`src/rtl/rv_rtype_sequencer_pkg.sv`:
```
// Shared constants, ALU codes, decode helper and FSM state type for the
// R-type sequencer (package rv_ctrl_pkg).
package rv_ctrl_pkg;

    localparam logic [6:0] OP_RTYPE = 7'b0110011;
    localparam logic [6:0] F7_BASE  = 7'h00;
    localparam logic [6:0] F7_ALT   = 7'h20;

    localparam logic [3:0] ALU_AND = 4'b0000;
    localparam logic [3:0] ALU_OR  = 4'b0001;
    localparam logic [3:0] ALU_ADD = 4'b0010;
    localparam logic [3:0] ALU_SLL = 4'b0011;
    localparam logic [3:0] ALU_SUB = 4'b0100;
    localparam logic [3:0] ALU_SRL = 4'b0101;
    localparam logic [3:0] ALU_MUL = 4'b0110;
    localparam logic [3:0] ALU_XOR = 4'b0111;

    typedef enum logic [2:0] {
        S_IDLE   = 3'd0,
        S_DECODE = 3'd1,
        S_EXEC   = 3'd2,
        S_WB     = 3'd3,
        S_RESP   = 3'd4
    } state_e;

    typedef struct packed {
        logic       legal;
        logic [3:0] code;
    } alu_dec_t;

    // Maps a funct7/funct3 pair onto the ALU code; unknown pairs are flagged illegal.
    function automatic alu_dec_t decode_funct(input logic [6:0] f7, input logic [2:0] f3);
        alu_dec_t d;
        d.legal = 1'b1;
        d.code  = ALU_ADD;
        if (f7 == F7_ALT) begin
            if (f3 == 3'd0) begin
                d.code = ALU_SUB;
            end else begin
                d.legal = 1'b0;
            end
        end else if (f7 == F7_BASE) begin
            case (f3)
                3'd0:    d.code = ALU_ADD;
                3'd1:    d.code = ALU_SLL;
                3'd2:    d.code = ALU_MUL;
                3'd4:    d.code = ALU_XOR;
                3'd5:    d.code = ALU_SRL;
                3'd6:    d.code = ALU_OR;
                3'd7:    d.code = ALU_AND;
                default: d.legal = 1'b0;
            endcase
        end else begin
            d.legal = 1'b0;
        end
        return d;
    endfunction

    function automatic logic idx_in_range(input logic [4:0] idx, input int nregs);
        return (int'(idx) < nregs);
    endfunction

endpackage

```
`src/rtl/rv_rtype_sequencer_if.sv`:
```
// Instruction and result valid/ready channels of the R-type sequencer.
interface rv_rtype_sequencer_if #(parameter int XLEN = 16);
    logic            instr_valid_i;
    logic            instr_ready_o;
    logic [31:0]     instr_i;
    logic            res_valid_o;
    logic            res_ready_i;
    logic [XLEN-1:0] res_data_o;
    logic [4:0]      res_rd_o;
    logic            res_illegal_o;

    modport slave (
        input  instr_valid_i, instr_i, res_ready_i,
        output instr_ready_o, res_valid_o, res_data_o, res_rd_o, res_illegal_o
    );

    modport master (
        output instr_valid_i, instr_i, res_ready_i,
        input  instr_ready_o, res_valid_o, res_data_o, res_rd_o, res_illegal_o
    );
endinterface

```
`src/rtl/rv_rtype_sequencer_alu.sv`:
```
// Combinational ALU for the R-type sequencer: wrapping arithmetic, logical shifts.
module rv_alu
    import rv_ctrl_pkg::*;
#(
    parameter int XLEN = 16
) (
    input  logic [3:0]      alu_code_i,
    input  logic [XLEN-1:0] a_i,
    input  logic [XLEN-1:0] b_i,
    output logic [XLEN-1:0] y_o
);
    localparam int SW = $clog2(XLEN);

    // Result select; MUL keeps only the low XLEN bits of the product.
    always_comb begin
        y_o = '0;
        case (alu_code_i)
            ALU_AND: y_o = a_i & b_i;
            ALU_OR:  y_o = a_i | b_i;
            ALU_ADD: y_o = a_i + b_i;
            ALU_SLL: y_o = a_i << b_i[SW-1:0];
            ALU_SUB: y_o = a_i - b_i;
            ALU_SRL: y_o = a_i >> b_i[SW-1:0];
            ALU_MUL: y_o = a_i * b_i;
            ALU_XOR: y_o = a_i ^ b_i;
            default: y_o = '0;
        endcase
    end
endmodule

```
`src/rtl/rv_rtype_sequencer.sv`:
```
// Multi-cycle R-type sequencer: FSM, local register file and result handshake.
// Optional macro PERF_CNT_EN adds retired/illegal handshake counters.
module rv_rtype_sequencer
    import rv_ctrl_pkg::*;
#(
    parameter int XLEN  = 16,
    parameter int NREGS = 8
) (
    input  logic                     wb_clk_i,
    input  logic                     wb_rst_ni,
    rv_rtype_sequencer_if.slave      bus,
    input  logic [$clog2(NREGS)-1:0] dbg_addr_i,
    output logic [XLEN-1:0]          dbg_data_o
`ifdef PERF_CNT_EN
    ,
    output logic [15:0]              retired_cnt_o,
    output logic [15:0]              illegal_cnt_o
`endif
);
    localparam int AW = $clog2(NREGS);

    state_e                      state_q, state_d;
    logic [31:0]                 instr_q, instr_d;
    logic [3:0]                  code_q, code_d;
    logic [XLEN-1:0]             res_data_q, res_data_d;
    logic [4:0]                  res_rd_q, res_rd_d;
    logic                        res_illegal_q, res_illegal_d;
    logic                        res_valid_q, res_valid_d;
    logic                        ready_q, ready_d;
    logic [NREGS-1:0][XLEN-1:0]  rf_q, rf_d;

    logic [4:0]      rs1_s, rs2_s, rd_s;
    alu_dec_t        dec_s;
    logic            legal_s;
    logic [XLEN-1:0] alu_y_s;
    logic            res_hs_s;

    assign rs1_s   = instr_q[19:15];
    assign rs2_s   = instr_q[24:20];
    assign rd_s    = instr_q[11:7];
    assign dec_s   = decode_funct(instr_q[31:25], instr_q[14:12]);
    assign legal_s = dec_s.legal && (instr_q[6:0] == OP_RTYPE) &&
                     idx_in_range(rs1_s, NREGS) && idx_in_range(rs2_s, NREGS) &&
                     idx_in_range(rd_s, NREGS);
    assign res_hs_s = res_valid_q && bus.res_ready_i;

    rv_alu #(.XLEN(XLEN)) u_alu (
        .alu_code_i (code_q),
        .a_i        (rf_q[rs1_s[AW-1:0]]),
        .b_i        (rf_q[rs2_s[AW-1:0]]),
        .y_o        (alu_y_s)
    );

    // Next-state, datapath capture and register-file write for one instruction at a time.
    always_comb begin
        state_d       = state_q;
        instr_d       = instr_q;
        code_d        = code_q;
        res_data_d    = res_data_q;
        res_rd_d      = res_rd_q;
        res_illegal_d = res_illegal_q;
        rf_d          = rf_q;
        case (state_q)
            S_IDLE: begin
                if (ready_q && bus.instr_valid_i) begin
                    instr_d = bus.instr_i;
                    state_d = S_DECODE;
                end else begin
                    state_d = S_IDLE;
                end
            end
            S_DECODE: begin
                code_d   = dec_s.code;
                res_rd_d = rd_s;
                if (legal_s) begin
                    res_illegal_d = 1'b0;
                    state_d       = S_EXEC;
                end else begin
                    res_illegal_d = 1'b1;
                    res_data_d    = '0;
                    state_d       = S_RESP;
                end
            end
            S_EXEC: begin
                res_data_d = alu_y_s;
                state_d    = S_WB;
            end
            S_WB: begin
                if (rd_s != 5'd0) begin
                    rf_d[rd_s[AW-1:0]] = res_data_q;
                end else begin
                    rf_d = rf_q;
                end
                state_d = S_RESP;
            end
            S_RESP: begin
                if (res_hs_s) begin
                    state_d = S_IDLE;
                end else begin
                    state_d = S_RESP;
                end
            end
            default: state_d = S_IDLE;
        endcase
        // Handshake flags are registered so both channels are driven straight from flops.
        ready_d     = (state_d == S_IDLE);
        res_valid_d = (state_d == S_RESP);
    end

    // State, datapath and register-file flops.
    always_ff @(posedge wb_clk_i or negedge wb_rst_ni) begin
        if (!wb_rst_ni) begin
            state_q       <= S_IDLE;
            instr_q       <= 32'd0;
            code_q        <= 4'd0;
            res_data_q    <= '0;
            res_rd_q      <= 5'd0;
            res_illegal_q <= 1'b0;
            res_valid_q   <= 1'b0;
            ready_q       <= 1'b0;
            rf_q          <= '0;
        end else begin
            state_q       <= state_d;
            instr_q       <= instr_d;
            code_q        <= code_d;
            res_data_q    <= res_data_d;
            res_rd_q      <= res_rd_d;
            res_illegal_q <= res_illegal_d;
            res_valid_q   <= res_valid_d;
            ready_q       <= ready_d;
            rf_q          <= rf_d;
        end
    end

    assign bus.instr_ready_o = ready_q;
    assign bus.res_valid_o   = res_valid_q;
    assign bus.res_data_o    = res_data_q;
    assign bus.res_rd_o      = res_rd_q;
    assign bus.res_illegal_o = res_illegal_q;
    assign dbg_data_o        = rf_q[dbg_addr_i];

`ifdef PERF_CNT_EN
    logic [15:0] retired_q, retired_d;
    logic [15:0] illegal_q, illegal_d;

    // Count result handshakes by kind; both wrap naturally at 16 bits.
    always_comb begin
        retired_d = retired_q;
        illegal_d = illegal_q;
        if (res_hs_s) begin
            if (res_illegal_q) begin
                illegal_d = illegal_q + 16'd1;
            end else begin
                retired_d = retired_q + 16'd1;
            end
        end else begin
            retired_d = retired_q;
            illegal_d = illegal_q;
        end
    end

    // Counter flops.
    always_ff @(posedge wb_clk_i or negedge wb_rst_ni) begin
        if (!wb_rst_ni) begin
            retired_q <= 16'd0;
            illegal_q <= 16'd0;
        end else begin
            retired_q <= retired_d;
            illegal_q <= illegal_d;
        end
    end

    assign retired_cnt_o = retired_q;
    assign illegal_cnt_o = illegal_q;
`endif

endmodule

```
`src/flat_wrapper.sv`:
```
// flat-port wrapper written by rule: the top's interface ports become plain ports
module rv_rtype_sequencer_flat import rv_ctrl_pkg::*;
#(
    parameter int XLEN  = 16,
    parameter int NREGS = 8
)
  (wb_clk_i, wb_rst_ni, dbg_addr_i, dbg_data_o, bus_instr_valid_i, bus_instr_i, bus_res_ready_i, bus_instr_ready_o, bus_res_valid_o, bus_res_data_o, bus_res_rd_o, bus_res_illegal_o);
  rv_rtype_sequencer_if #(.XLEN(XLEN)) bus_i ();
  input  logic wb_clk_i;
  input  logic wb_rst_ni;
  input  logic [$clog2(NREGS)-1:0] dbg_addr_i;
  output logic [XLEN-1:0] dbg_data_o;
  input wire logic [$bits(bus_i.instr_valid_i)-1:0] bus_instr_valid_i;
  input wire logic [$bits(bus_i.instr_i)-1:0] bus_instr_i;
  input wire logic [$bits(bus_i.res_ready_i)-1:0] bus_res_ready_i;
  output wire logic [$bits(bus_i.instr_ready_o)-1:0] bus_instr_ready_o;
  output wire logic [$bits(bus_i.res_valid_o)-1:0] bus_res_valid_o;
  output wire logic [$bits(bus_i.res_data_o)-1:0] bus_res_data_o;
  output wire logic [$bits(bus_i.res_rd_o)-1:0] bus_res_rd_o;
  output wire logic [$bits(bus_i.res_illegal_o)-1:0] bus_res_illegal_o;
  assign bus_i.instr_valid_i = bus_instr_valid_i;
  assign bus_i.instr_i = bus_instr_i;
  assign bus_i.res_ready_i = bus_res_ready_i;
  assign bus_instr_ready_o = bus_i.instr_ready_o;
  assign bus_res_valid_o = bus_i.res_valid_o;
  assign bus_res_data_o = bus_i.res_data_o;
  assign bus_res_rd_o = bus_i.res_rd_o;
  assign bus_res_illegal_o = bus_i.res_illegal_o;
  rv_rtype_sequencer #(.XLEN(XLEN), .NREGS(NREGS)) u_core (.wb_clk_i(wb_clk_i), .wb_rst_ni(wb_rst_ni), .bus(bus_i), .dbg_addr_i(dbg_addr_i), .dbg_data_o(dbg_data_o));
endmodule
```
`config.mk`:
```
export PLATFORM = ihp-sg13g2
export DESIGN_NAME = rv_rtype_sequencer_flat
export DESIGN_NICKNAME = d
export VERILOG_FILES = /design/src/rtl/rv_rtype_sequencer_pkg.sv /design/src/rtl/rv_rtype_sequencer_if.sv /design/src/rtl/rv_rtype_sequencer_alu.sv /design/src/rtl/rv_rtype_sequencer.sv /design/src/flat_wrapper.sv
export SDC_FILE = /design/constraint.sdc
export NUM_CORES = 1
export LEC_CHECK = 0
export CORE_ASPECT_RATIO = 0.5
export CORE_MARGIN = 24
export CORE_UTILIZATION = 66
export CTS_CLUSTER_DIAMETER = 80
export DETAILED_ROUTE_END_ITERATION = 7
export DONT_BUFFER_PORTS = 1
export GPL_TIMING_DRIVEN = 0
export PLACE_DENSITY = 0.84
export SYNTH_ARGS = -nofsm -noshare
export SYNTH_HDL_FRONTEND = slang
export SYNTH_SLANG_ARGS = --single-unit
```
`constraint.sdc`:
```
create_clock -name wb_clk_i -period 4.3 [get_ports wb_clk_i]
set_clock_uncertainty 0.1 [all_clocks]
set_input_delay 0.86 -clock wb_clk_i [delete_from_list [all_inputs] [get_ports wb_clk_i]]
set_output_delay 0.86 -clock wb_clk_i [all_outputs]
set_load 0.005 [all_outputs]
```
# Yosys cells after proc, flatten, opt, wreduce, memory -nomap -nowiden
# Cells that the tools add are included.
# totals
reg_bits	191
latch_bits	0
ramBits	0
rom_bits	0
inputBits	39
output_inout_bits	40
word_cells	95
n_memories	0
# op_classes
add_sub_neg	2
mul	1
div_mod_pow	0
order_cmp	8
n_eq_ne	21
shifts	2
muxes	24
n_bitwise	3
reduce_logical	18
# ops
op	count
$bmux 16 s3	3
$bwmux 128	1
$pmux 16 s8	1
$mux 16	5
$demux 16 s3	1
$pmux 16 s2	1
$eq 3x3->1 const B	6
$pmux 3 s6	1
$add 16x16->16	1
$and 16x16->16	1
$eq 4x3->1 const B	4
$lt 3x4->1 const B	4
$mul 16x16->16	1
$or 16x16->16	1
$shl 16x4->16	1
$shr 16x4->16	1
$sub 16x16->16	1
$xor 16x16->16	1
$lt 5x4->1 const B	3
$pmux 3 s5	1
$eq 7x6->1 const B	2
$mux 3	4
$eq 3x2->1 const B	3
$logic_not 3->1	3
other kinds (14)	28

# Logic depth before layout (Yosys ltp)
# Gate-level depths: netlist (run 1).
# depth
word_depth	12
depth_mapped	29
ltp_nobuf	20

# Modules after synthesis
# A second synthesis (run 1) with hierarchy kept.
# unflattened
hier_cells	2073
area_unflattened_um2	32744.4
# modules_own_cells
module	instances	cells_per_inst	area_each_um2	seq_area_each_um2
rv_rtype_sequencer	1	703	18934.4	9258.9
rv_alu	1	1370	13810.0	0.0

# Worst setup path before layout (run 1)
# OpenSTA, ideal clock, no wires.
# synth_timing
kind	flip-flop to flip-flop
from	register u_core.instr_q[20]
to	register u_core.res_data_q[15] (netlist: u_core.bus.res_data_o[15])
setup_time_ps	124
arrival_ps	3329
t_required_ps	4076
setup_slack_ps	747
path_stages_with_launch	25
path_buffers	4
synth_period_minus_slack_ps	3553
path_cell_list	dfrbpq_1 buf_16 buf_16 mux4_1 mux2_2 buf_8 nand2_2 xnor2_1 mux2_1 nor4_2 xnor2_1 xnor2_1 a21oi_2 a221oi_1 o21ai_1 a221oi_1 a21o_2 a221oi_1 buf_4 a21o_1 a221oi_1 o21ai_1 a21oi_1 nor3_2 or4_1
# synth_between
elab_chain_cells	5
word_cells_on_any_way	17
cone_classes	2 x add/sub; 1 x mul; 1 x order compare; 1 x eq/ne; 2 x shift; 4 x mux; 3 x bitwise; 3 x reduce/logical
# synth_lines
item	line_no	text
from (decl)	rv_rtype_sequencer.sv:23	logic [31:0] instr_q, instr_d;
from (signal assigned)	rv_rtype_sequencer.sv:124	instr_q <= instr_d;
$bmux 16 s3 / $lt 5x4->1 (equally long branches)	rv_rtype_sequencer.sv:50, rv_rtype_sequencer_pkg.sv:60	
$mux 16 (implied by the code) / $logic_and 1x1->1 (equally long branches)	rv_rtype_sequencer.sv:50, rv_rtype_sequencer.sv:43	
$mul 16x16->16, or another cell as far along	rv_rtype_sequencer_alu.sv:24	ALU_MUL: y_o = a_i * b_i;
$pmux 16 s8 / $ne 2x2->1 (equally long branches)	--	
$pmux 16 s2 / $reduce_and 2->1 (equally long branches)	--	
to (signal assigned)	rv_rtype_sequencer.sv:126	res_data_q <= res_data_d;
to (decl)	rv_rtype_sequencer.sv:25	logic [XLEN-1:0] res_data_q, res_data_d;
# Several ways; a longest one is shown, not always the timed one. The select of a mux whose other input is x is not followed.
# A chain may end at the register's enable or synchronous reset.

# Worst setup path in the final report (run 1)
# layout_timing
from	register u_core.instr_q[20]
to	register u_core.res_data_q[6] (netlist: u_core.bus.res_data_o[6])
# The elaborated chain is that of the path after synthesis.

==> parameters.txt, run 1 <==
Parameter                              Value

Outcome
  Outcome    finished, violations left
  Failing checks    fanout limit, setup timing

Global route
  First-pass GRT wire length    147 mm
  Maximum number of pins on one net before global-route repair    190
  GRT overflow    0
  Antenna violations before repair    0
  Number of global-route vias before repair    18200
  Total routing resource utilization after global routing    16.9%

Yosys
  Number of warnings reported in the yosys synthesis log    1
  Cells after Synth    2190
  Average size of a mapped cell    15.5 µm²
  Post-Syn Nets    2229
  Part of the Yosys area used for sequential elements    27.4%
  Netlist area before placement    33800 µm²
  Synthesis-stage register bit count    189
  Count of distinct cell types in the synthesized netlist    39

Placement
  Routability congestion estimate from global placement    0.605
  Placed cell area    34800 µm²
  Cell count after placement    2318
  Worst setup slack after placement    -991 ps
  HPWL after DPL    68.3 mm
  Total of buffers placed on input and output ports    0

CTS
  CTS tree    done
  Number of clock sinks    189
  Number of buffers inserted for hold repair after clock tree synthesis    0
  Post-CTS clock slew at the launch and capture registers of the worst setup and hold paths    20 ps
  Skew-Pair Late Insertion Delay    290 ps
  Cts bufs inserted    49
  Root buf cell    sg13g2_buf_16
  CTS H-tree lvls    5
  Max clock buf depth    3

Finish
  Most frequent standard cell in the layout excluding fill and tap cells    sg13g2_buf_1
  Count of antenna diodes in the layout    0
  Number of inserted filler cells in the final layout    1742
  Fraction of final layout cells sized beyond drive strength 1    9.73%
  Most frequent cells in the layout    sg13g2_buf_1, sg13g2_nand2_1, sg13g2_mux2_1
  Final instance area    38700 µm²
  Total number of nets in the final design    2535
  Final std cells w/o fill    2497
  Layout overhead on the synthesized area    14.4%

STA
  Worst slew pin tran    655 ps
  Fmax    0.220 GHz
  Fraction of the cycle the final worst path needs    106%
  Relative slew slack    73.9%
  Number of max-fanout violations in the final report    1
  Final setup margin    -252 ps
  Setup Viol. Count Final    7
  Min cycle time layout    4550 ps
  Final hold violation count    0
  Unrepaired setup endpoints after global routing    yes
  Final max-slew violation count    0

Floorplan
  Initial core utilization    68.2%
  Tap Cells    0
  X dimension of the die    368 µm
  Area of the die    76600 µm²
  Area inside the core boundary    49600 µm²
  Die height    208 µm
  FP Rows    41
  Top-level port count    79

Route
  Post-route antenna net violation count    0
  Total routed wirelength    108 mm
  Drt via density    8.21
  Remaining routing DRC violations    0
  Vias after detailed routing    20500
  Average routed wire per standard cell    43.4 µm
  DR pass1 iterations    8
  Number of DRC violations after detailed-routing iteration 0    2925

Power and ir drop
  Cell area power density    181 nW/µm²
  Proportion of power drawn by combinational gates    26.8%
  Cell-internal power    5.44 mW
  IR drop worst, VDD    0.00335 V
  Final Power    6.99 mW
  Switching part of the total    22.2%
  Part of the total power dissipated in sequential elements    39.1%
  Clock network fraction of design power    34.1%
  Static power due to leakage    1030 nW
  Switching pwr    1.55 mW

Worst setup path
  Critical Path Fanout Max    8
  Biggest cell delay along the critical path    290 ps
  Buf+Inv Stages, Crit Path    29
  Arrival time worst endpoint    4610 ps
  CP max-delay cell    sg13g2_mux4_1
  Category of the most critical setup path    reg -> reg
  Setup crit start kind    flop
  Critical path required time    4350 ps
  Crit-path most repeated cell    sg13g2_buf_1
  Kind of cell with the highest combined delay on the critical path    buffers and inverters
  Critical path endpoint category    flop

Run
  Max-cap viol count    0

Min path
  Path class of the lowest-slack min-delay path    reg -> reg
==> what timing repair did <==
| action | 4_1_cts | 5_1_grt |
|---|---|---|
| setup buffers | 58 | 79 |
| resized for setup | 97 | 61 |
| cloned | 0 | 0 |
| pin swaps | 38 | 56 |
| endpoints found under the setup margin | 8 | 6 |
==> layer usage <==
metal / routed length [µm] / GRT usage [%]
Metal5: 2370 / 0.519
Metal3: 44000 / 25.1
Metal2: 43000 / 39.5
Metal4: 18900 / 4.66
==> cell type report <==
type	count	area (µm²)	share of cell area (%)
Buffer	235	2340	6.03
Clock buffer	49	2220	5.74
Clock inverter	3	16.3	0.0422
Inverter	52	294	0.759
Multi-Input combinational cell	1705	22000	56.9
Sequential cell	189	9260	23.9
Timing Repair Buffer	264	2540	6.56
==> path summary, 6_finish.rpt <==
check / to / from / slack (ps) / cells after the start
min: u_core.instr_q[3] / u_core.instr_q[3] / 220 / 1
min in group asynchronous: u_core.instr_q[13] / wb_rst_ni / 580 / 0
min reg2reg: u_core.instr_q[3] / u_core.instr_q[3] / 220 / 1
max: u_core.bus.res_data_o[6] / u_core.instr_q[20] / -250 / 41
max reg2reg: u_core.bus.res_data_o[6] / u_core.instr_q[20] / -250 / 41
max in group asynchronous: u_core.rf_q[68] / wb_rst_ni / 3340 / 0
==> power groups by stage <==
stage	Sequential (mW)	Clock, mW	Combinational [mW]
after detailed placement	2.72	0	1.64
after global placement	2.72	0	1.52
after global routing	2.74	2.41	1.89
after floorplan	2.70	0	1.33
after CTS	2.72	2.31	1.76
final	2.73	2.39	1.87
==> sequential cells by signal (all words and copies together), names as in the netlist <==
signal and cells:
u_core.bus.res_data_o 16, u_core.instr_q 32, u_core.state_q 2, u_core.bus.res_valid_o 1, u_core.bus.res_illegal_o 1, u_core.rf_q 128
u_core.code_q 3, u_core.bus.res_rd_o 5, u_core.bus.instr_ready_o 1
==> cell families after synthesis <==
| logic type | share of synthesized area, % |
|---|---|
| and+or+nand+nor | 16.8 |
| AOI/OAI and AO/OA | 12.3 |
| muxes | 24.5 |
| buffers and inverters | 7.94 |
| xor gates and xnor gates | 11.0 |
| DFF | 27.4 |
==> synthesized netlist by cell type <==
library cell     instances  area share [%]
sg13g2_a21o_1           41             1.5
sg13g2_a21o_2            1           0.043
sg13g2_a21oi_1         143             3.8
sg13g2_a21oi_2           1           0.043
sg13g2_a221oi_1         43             1.8
sg13g2_a22oi_1          23            0.74
sg13g2_and2_1           43             1.2
sg13g2_and3_1            8            0.30
sg13g2_and3_2            1           0.038
sg13g2_and4_1            9            0.39
sg13g2_buf_1           153             3.3
sg13g2_buf_16            4            0.54
sg13g2_buf_2            53             1.4
sg13g2_buf_4            19            0.81
sg13g2_buf_8            15             1.0
sg13g2_dfrbpq_1        189              27
sg13g2_inv_1            51            0.82
sg13g2_inv_2             1           0.021
sg13g2_mux2_1          245              13
sg13g2_mux2_2            4            0.24
sg13g2_mux4_1           99              11
sg13g2_nand2_1         257             5.5
sg13g2_nand2_2           8            0.26
sg13g2_nand2b_1         32            0.86
sg13g2_nand3_1          37            0.99
sg13g2_nand3b_1          4            0.15
sg13g2_nand4_1          15            0.48
sg13g2_nor2_1          171             3.7
sg13g2_nor2b_1          23            0.62
sg13g2_nor3_1           35            0.94
sg13g2_nor3_2            1           0.048
sg13g2_nor4_1            9            0.29
sg13g2_nor4_2            2            0.13
sg13g2_o21ai_1         160             4.3
sg13g2_or2_1            21            0.56
sg13g2_or3_1            10            0.38
sg13g2_or4_1             2           0.086
sg13g2_xnor2_1         202             8.7
sg13g2_xor2_1           55             2.4
==> worst register-to-register path, delay by kind of cell, from the launching register on <==
kind / cells / stage delay [ps]
XOR/XNOR: 4 / 570
AND/OR/NAND/NOR: 2 / 300
multiplexers: 3 / 620
buffers and inverters: 29 / 2310
flip-flops: 1 / 200
AO/OA/AOI/OAI: 3 / 310
==> through the flow <==
| step | setup TNS [ps] | hold slack [ps] | utilization (%) |
|---|---|---|---|
| 6_report | -1060 | 220 | 78.0 |
| 4_1_cts | 0 | 216 | 76.3 |
| 5_1_grt | -2350 | 235 | 78.0 |
| 3_5_place_dp | -5330 | 210 | 70.1 |
| 2_1_floorplan | 0 | 179 | - |
| 3_3_place_gp | 0 | 204 | 68.2 |
Note: power is estimated with default switching activity, not from simulation.
==> inputs of run 2 (changes only) <==
- CORE_UTILIZATION: 66 -> 67
- CTS_BUF_LIST: default -> sg13g2_buf_2
- PLACE_DENSITY: 0.84 -> 0.85
==> run 2 against run 1 <==
Effect of this change:
- the flow still finishes with violations (fanout limit, setup timing)
- sequential share of layout area grew 1.1 points
- design area fell by 4.4%
- sequential power is 1% lower
- maximum frequency fell by 0.93%
- sequential cell count did not move
- highest routed layer unchanged
==> parameters.txt, run 2 (synthesized netlist as in run 1, its figures left out) <==
Parameter                              Value

Min path
  Path class of the lowest-slack min-delay path    reg -> reg

Global route
  GRT overflow    0 (unchanged)
  Antenna violations before repair    0 (unchanged)
  Maximum number of pins on one net before global-route repair    190 (unchanged)
  Total routing resource utilization after global routing    15.8% (-1.0 points)
  Number of global-route vias before repair    17700 (-2.7%)
  First-pass GRT wire length    137 mm (-6.3%)

Finish
  Total number of nets in the final design    2550 (+0.59%)
  Flip-flop count of the largest register, all copies and words added    128 (unchanged)
  Most frequent cells in the layout    sg13g2_buf_1, sg13g2_nand2_1, sg13g2_mux2_1
  Largest Register    u_core.rf_q
  Count of antenna diodes in the layout    0 (unchanged)
  Most frequent standard cell in the layout excluding fill and tap cells    sg13g2_buf_1
  Fraction of final layout cells sized beyond drive strength 1    9.95% (+0.22 points)
  Layout overhead on the synthesized area    9.37%

Power and ir drop
  Switching pwr    1.18 mW (-24%)
  Clock network fraction of design power    12.9% (-21 points)
  Part of the total power dissipated in sequential elements    52.1% (+13 points)
  IR drop worst, VDD    0.00377 V (+12%)
  Switching part of the total    22.9% (+0.73 points)
  Cell-internal power    3.98 mW (-27%)
  Proportion of power drawn by combinational gates    34.9% (+8.1 points)
  Static power due to leakage    1040 nW (+0.65%)
  Cell area power density    139 nW/µm² (-23%)
  Final Power    5.16 mW (-26%)

Outcome
  Outcome    finished, violations left
  Failing checks    fanout limit, setup timing

Placement
  HPWL after DPL    68.6 mm (+0.48%)
  Total of buffers placed on input and output ports    0 (unchanged)
  Worst setup slack after placement    -966 ps (+24.2 ps)
  Routability congestion estimate from global placement    0.625 (+3.3%)

Worst setup path
  Critical path required time    4540 ps (+190 ps)
  Critical Path Fanout Max    8 (unchanged)
  CP max-delay cell    sg13g2_dfrbpq_2
  Arrival time worst endpoint    4830 ps (+220 ps)
  Biggest cell delay along the critical path    240 ps (-50 ps)
  Critical path endpoint category    flop
  Category of the most critical setup path    reg -> reg
  Setup crit start kind    flop
  Crit-path most repeated cell    sg13g2_buf_1

Route
  Total routed wirelength    97.9 mm (-9.6%)
  Average routed wire per standard cell    39.0 µm (-10%)
  DR pass1 iterations    7 (-1)
  Number of DRC violations after detailed-routing iteration 0    2515 (-14%)
  Post-route antenna net violation count    0 (unchanged)
  Remaining routing DRC violations    0 (unchanged)
  Drt via density    7.87 (-4.1%)
  Vias after detailed routing    19800 (-3.5%)

STA
  Tightest hold margin    225 ps (+4.67 ps)
  Number of max-fanout violations in the final report    1 (unchanged)
  Unrepaired setup endpoints after global routing    yes
  Min cycle time layout    4590 ps (+42.6 ps)
  Relative slew slack    73.7% (-0.17 points)
  Final setup margin    -294 ps (-42.6 ps)
  Final max-slew violation count    0 (unchanged)
  Worst slew pin tran    659 ps (+4.30 ps)
  Final hold violation count    0 (unchanged)
  Fmax    0.218 GHz (-0.93%)
  Fraction of the cycle the final worst path needs    107% (+0.99 points)
  Setup Viol. Count Final    8 (+1)

CTS
  Max clock buf depth    3 (unchanged)
  Cts bufs inserted    49 (unchanged)
  Number of buffers inserted for hold repair after clock tree synthesis    0 (unchanged)
  Post-CTS clock slew at the launch and capture registers of the worst setup and hold paths    90 ps (+70 ps)
  Skew-Pair Late Insertion Delay    490 ps (+200 ps)
  Root buf cell    sg13g2_buf_2
  CTS tree    done
  CTS H-tree lvls    5 (unchanged)
  Number of clock sinks    189 (unchanged)

Floorplan
  X dimension of the die    366 µm (-0.65%)
  Area of the die    75700 µm² (-1.2%)
  Die height    207 µm (-0.57%)
  Top-level port count    79 (unchanged)
  FP Rows    41 (unchanged)
  Area inside the core boundary    49200 µm² (-0.75%)
  Initial core utilization    68.7% (+0.52 points)
  Tap Cells    0 (unchanged)

Run
  Max-cap viol count    0 (unchanged)
==> run 2: what timing repair did <==
| item | CTS | global route |
|---|---|---|
| endpoints found under the setup margin | 8 | 7 |
| setup buffers | 71 | 89 |
| hold endpoints to repair | 0 | 0 |
| gates resized for setup | 93 | 60 |
| pin swaps | 32 | 63 |
==> run 2: worst paths after layout <==
path                                         start                       end  slack [ps]  cells after the start
worst min register to register  u_core.instr_q[23]        u_core.instr_q[23]         230                      2
worst max-delay path            u_core.instr_q[20]  u_core.bus.res_data_o[8]        -290                     36
min in group asynchronous                wb_rst_ni        u_core.instr_q[27]         430                      0
max in group asynchronous                wb_rst_ni           u_core.rf_q[76]        3510                      0
worst max register to register  u_core.instr_q[20]  u_core.bus.res_data_o[8]        -290                     36
worst min-delay path            u_core.instr_q[23]        u_core.instr_q[23]         230                      2
==> run 2: per-layer routing <==
| metal | wire, µm | track usage (%) | share of wire, % | up-vias |
|---|---|---|---|---|
| Metal1 | - | - | - | 8518 |
| Metal2 | 39800 | 37.4 | 41 | 9067 |
| Metal3 | 40400 | 23.7 | 41 | 2036 |
| Metal4 | 16000 | 3.38 | 16 | 158 |
| Metal5 | 1600 | 0.541 | 1.6 | - |
==> run 2: layout make-up <==
cell class	instances	area [µm²]
multi-input combinational	1705	22000
clock buffer	49	445
fill	1938	12200
clock inverter	3	16.3
buffer	236	2380
sequential	189	9270
timing repair buffer	278	2590
inverter	52	290
==> run 2: power by group through the flow <==
stage | clock (mW) | combinational [mW] | sequential [mW]
finish | 0.668 | 1.80 | 2.69
global route | 0.717 | 1.83 | 2.70
floorplan | 0 | 1.33 | 2.70
detailed placement | 0 | 1.64 | 2.73
CTS | 0.632 | 1.69 | 2.68
global placement | 0 | 1.52 | 2.72
==> run 2: worst max-delay path: cells and delay by family (launching register included) <==
kind            cells  cell delay [ps]
simple gates        5              620
mux                 4              710
compound gates      4              610
flops               1              240
buf+inv            22             2030
xor+xnor            1              110
==> run 2: per-stage QoR <==
stage                     util [%]  cells  TNS (ps)  instance area (µm²)
after CTS                     73.3   2439         0                36100
after global placement        68.7   2190         0                33800
after global routing          75.2   2512     -2840                37000
after floorplan                  -   2190         0                33800
final                         75.2   2512     -1660                37000
after detailed placement      70.6   2318     -5360                34800
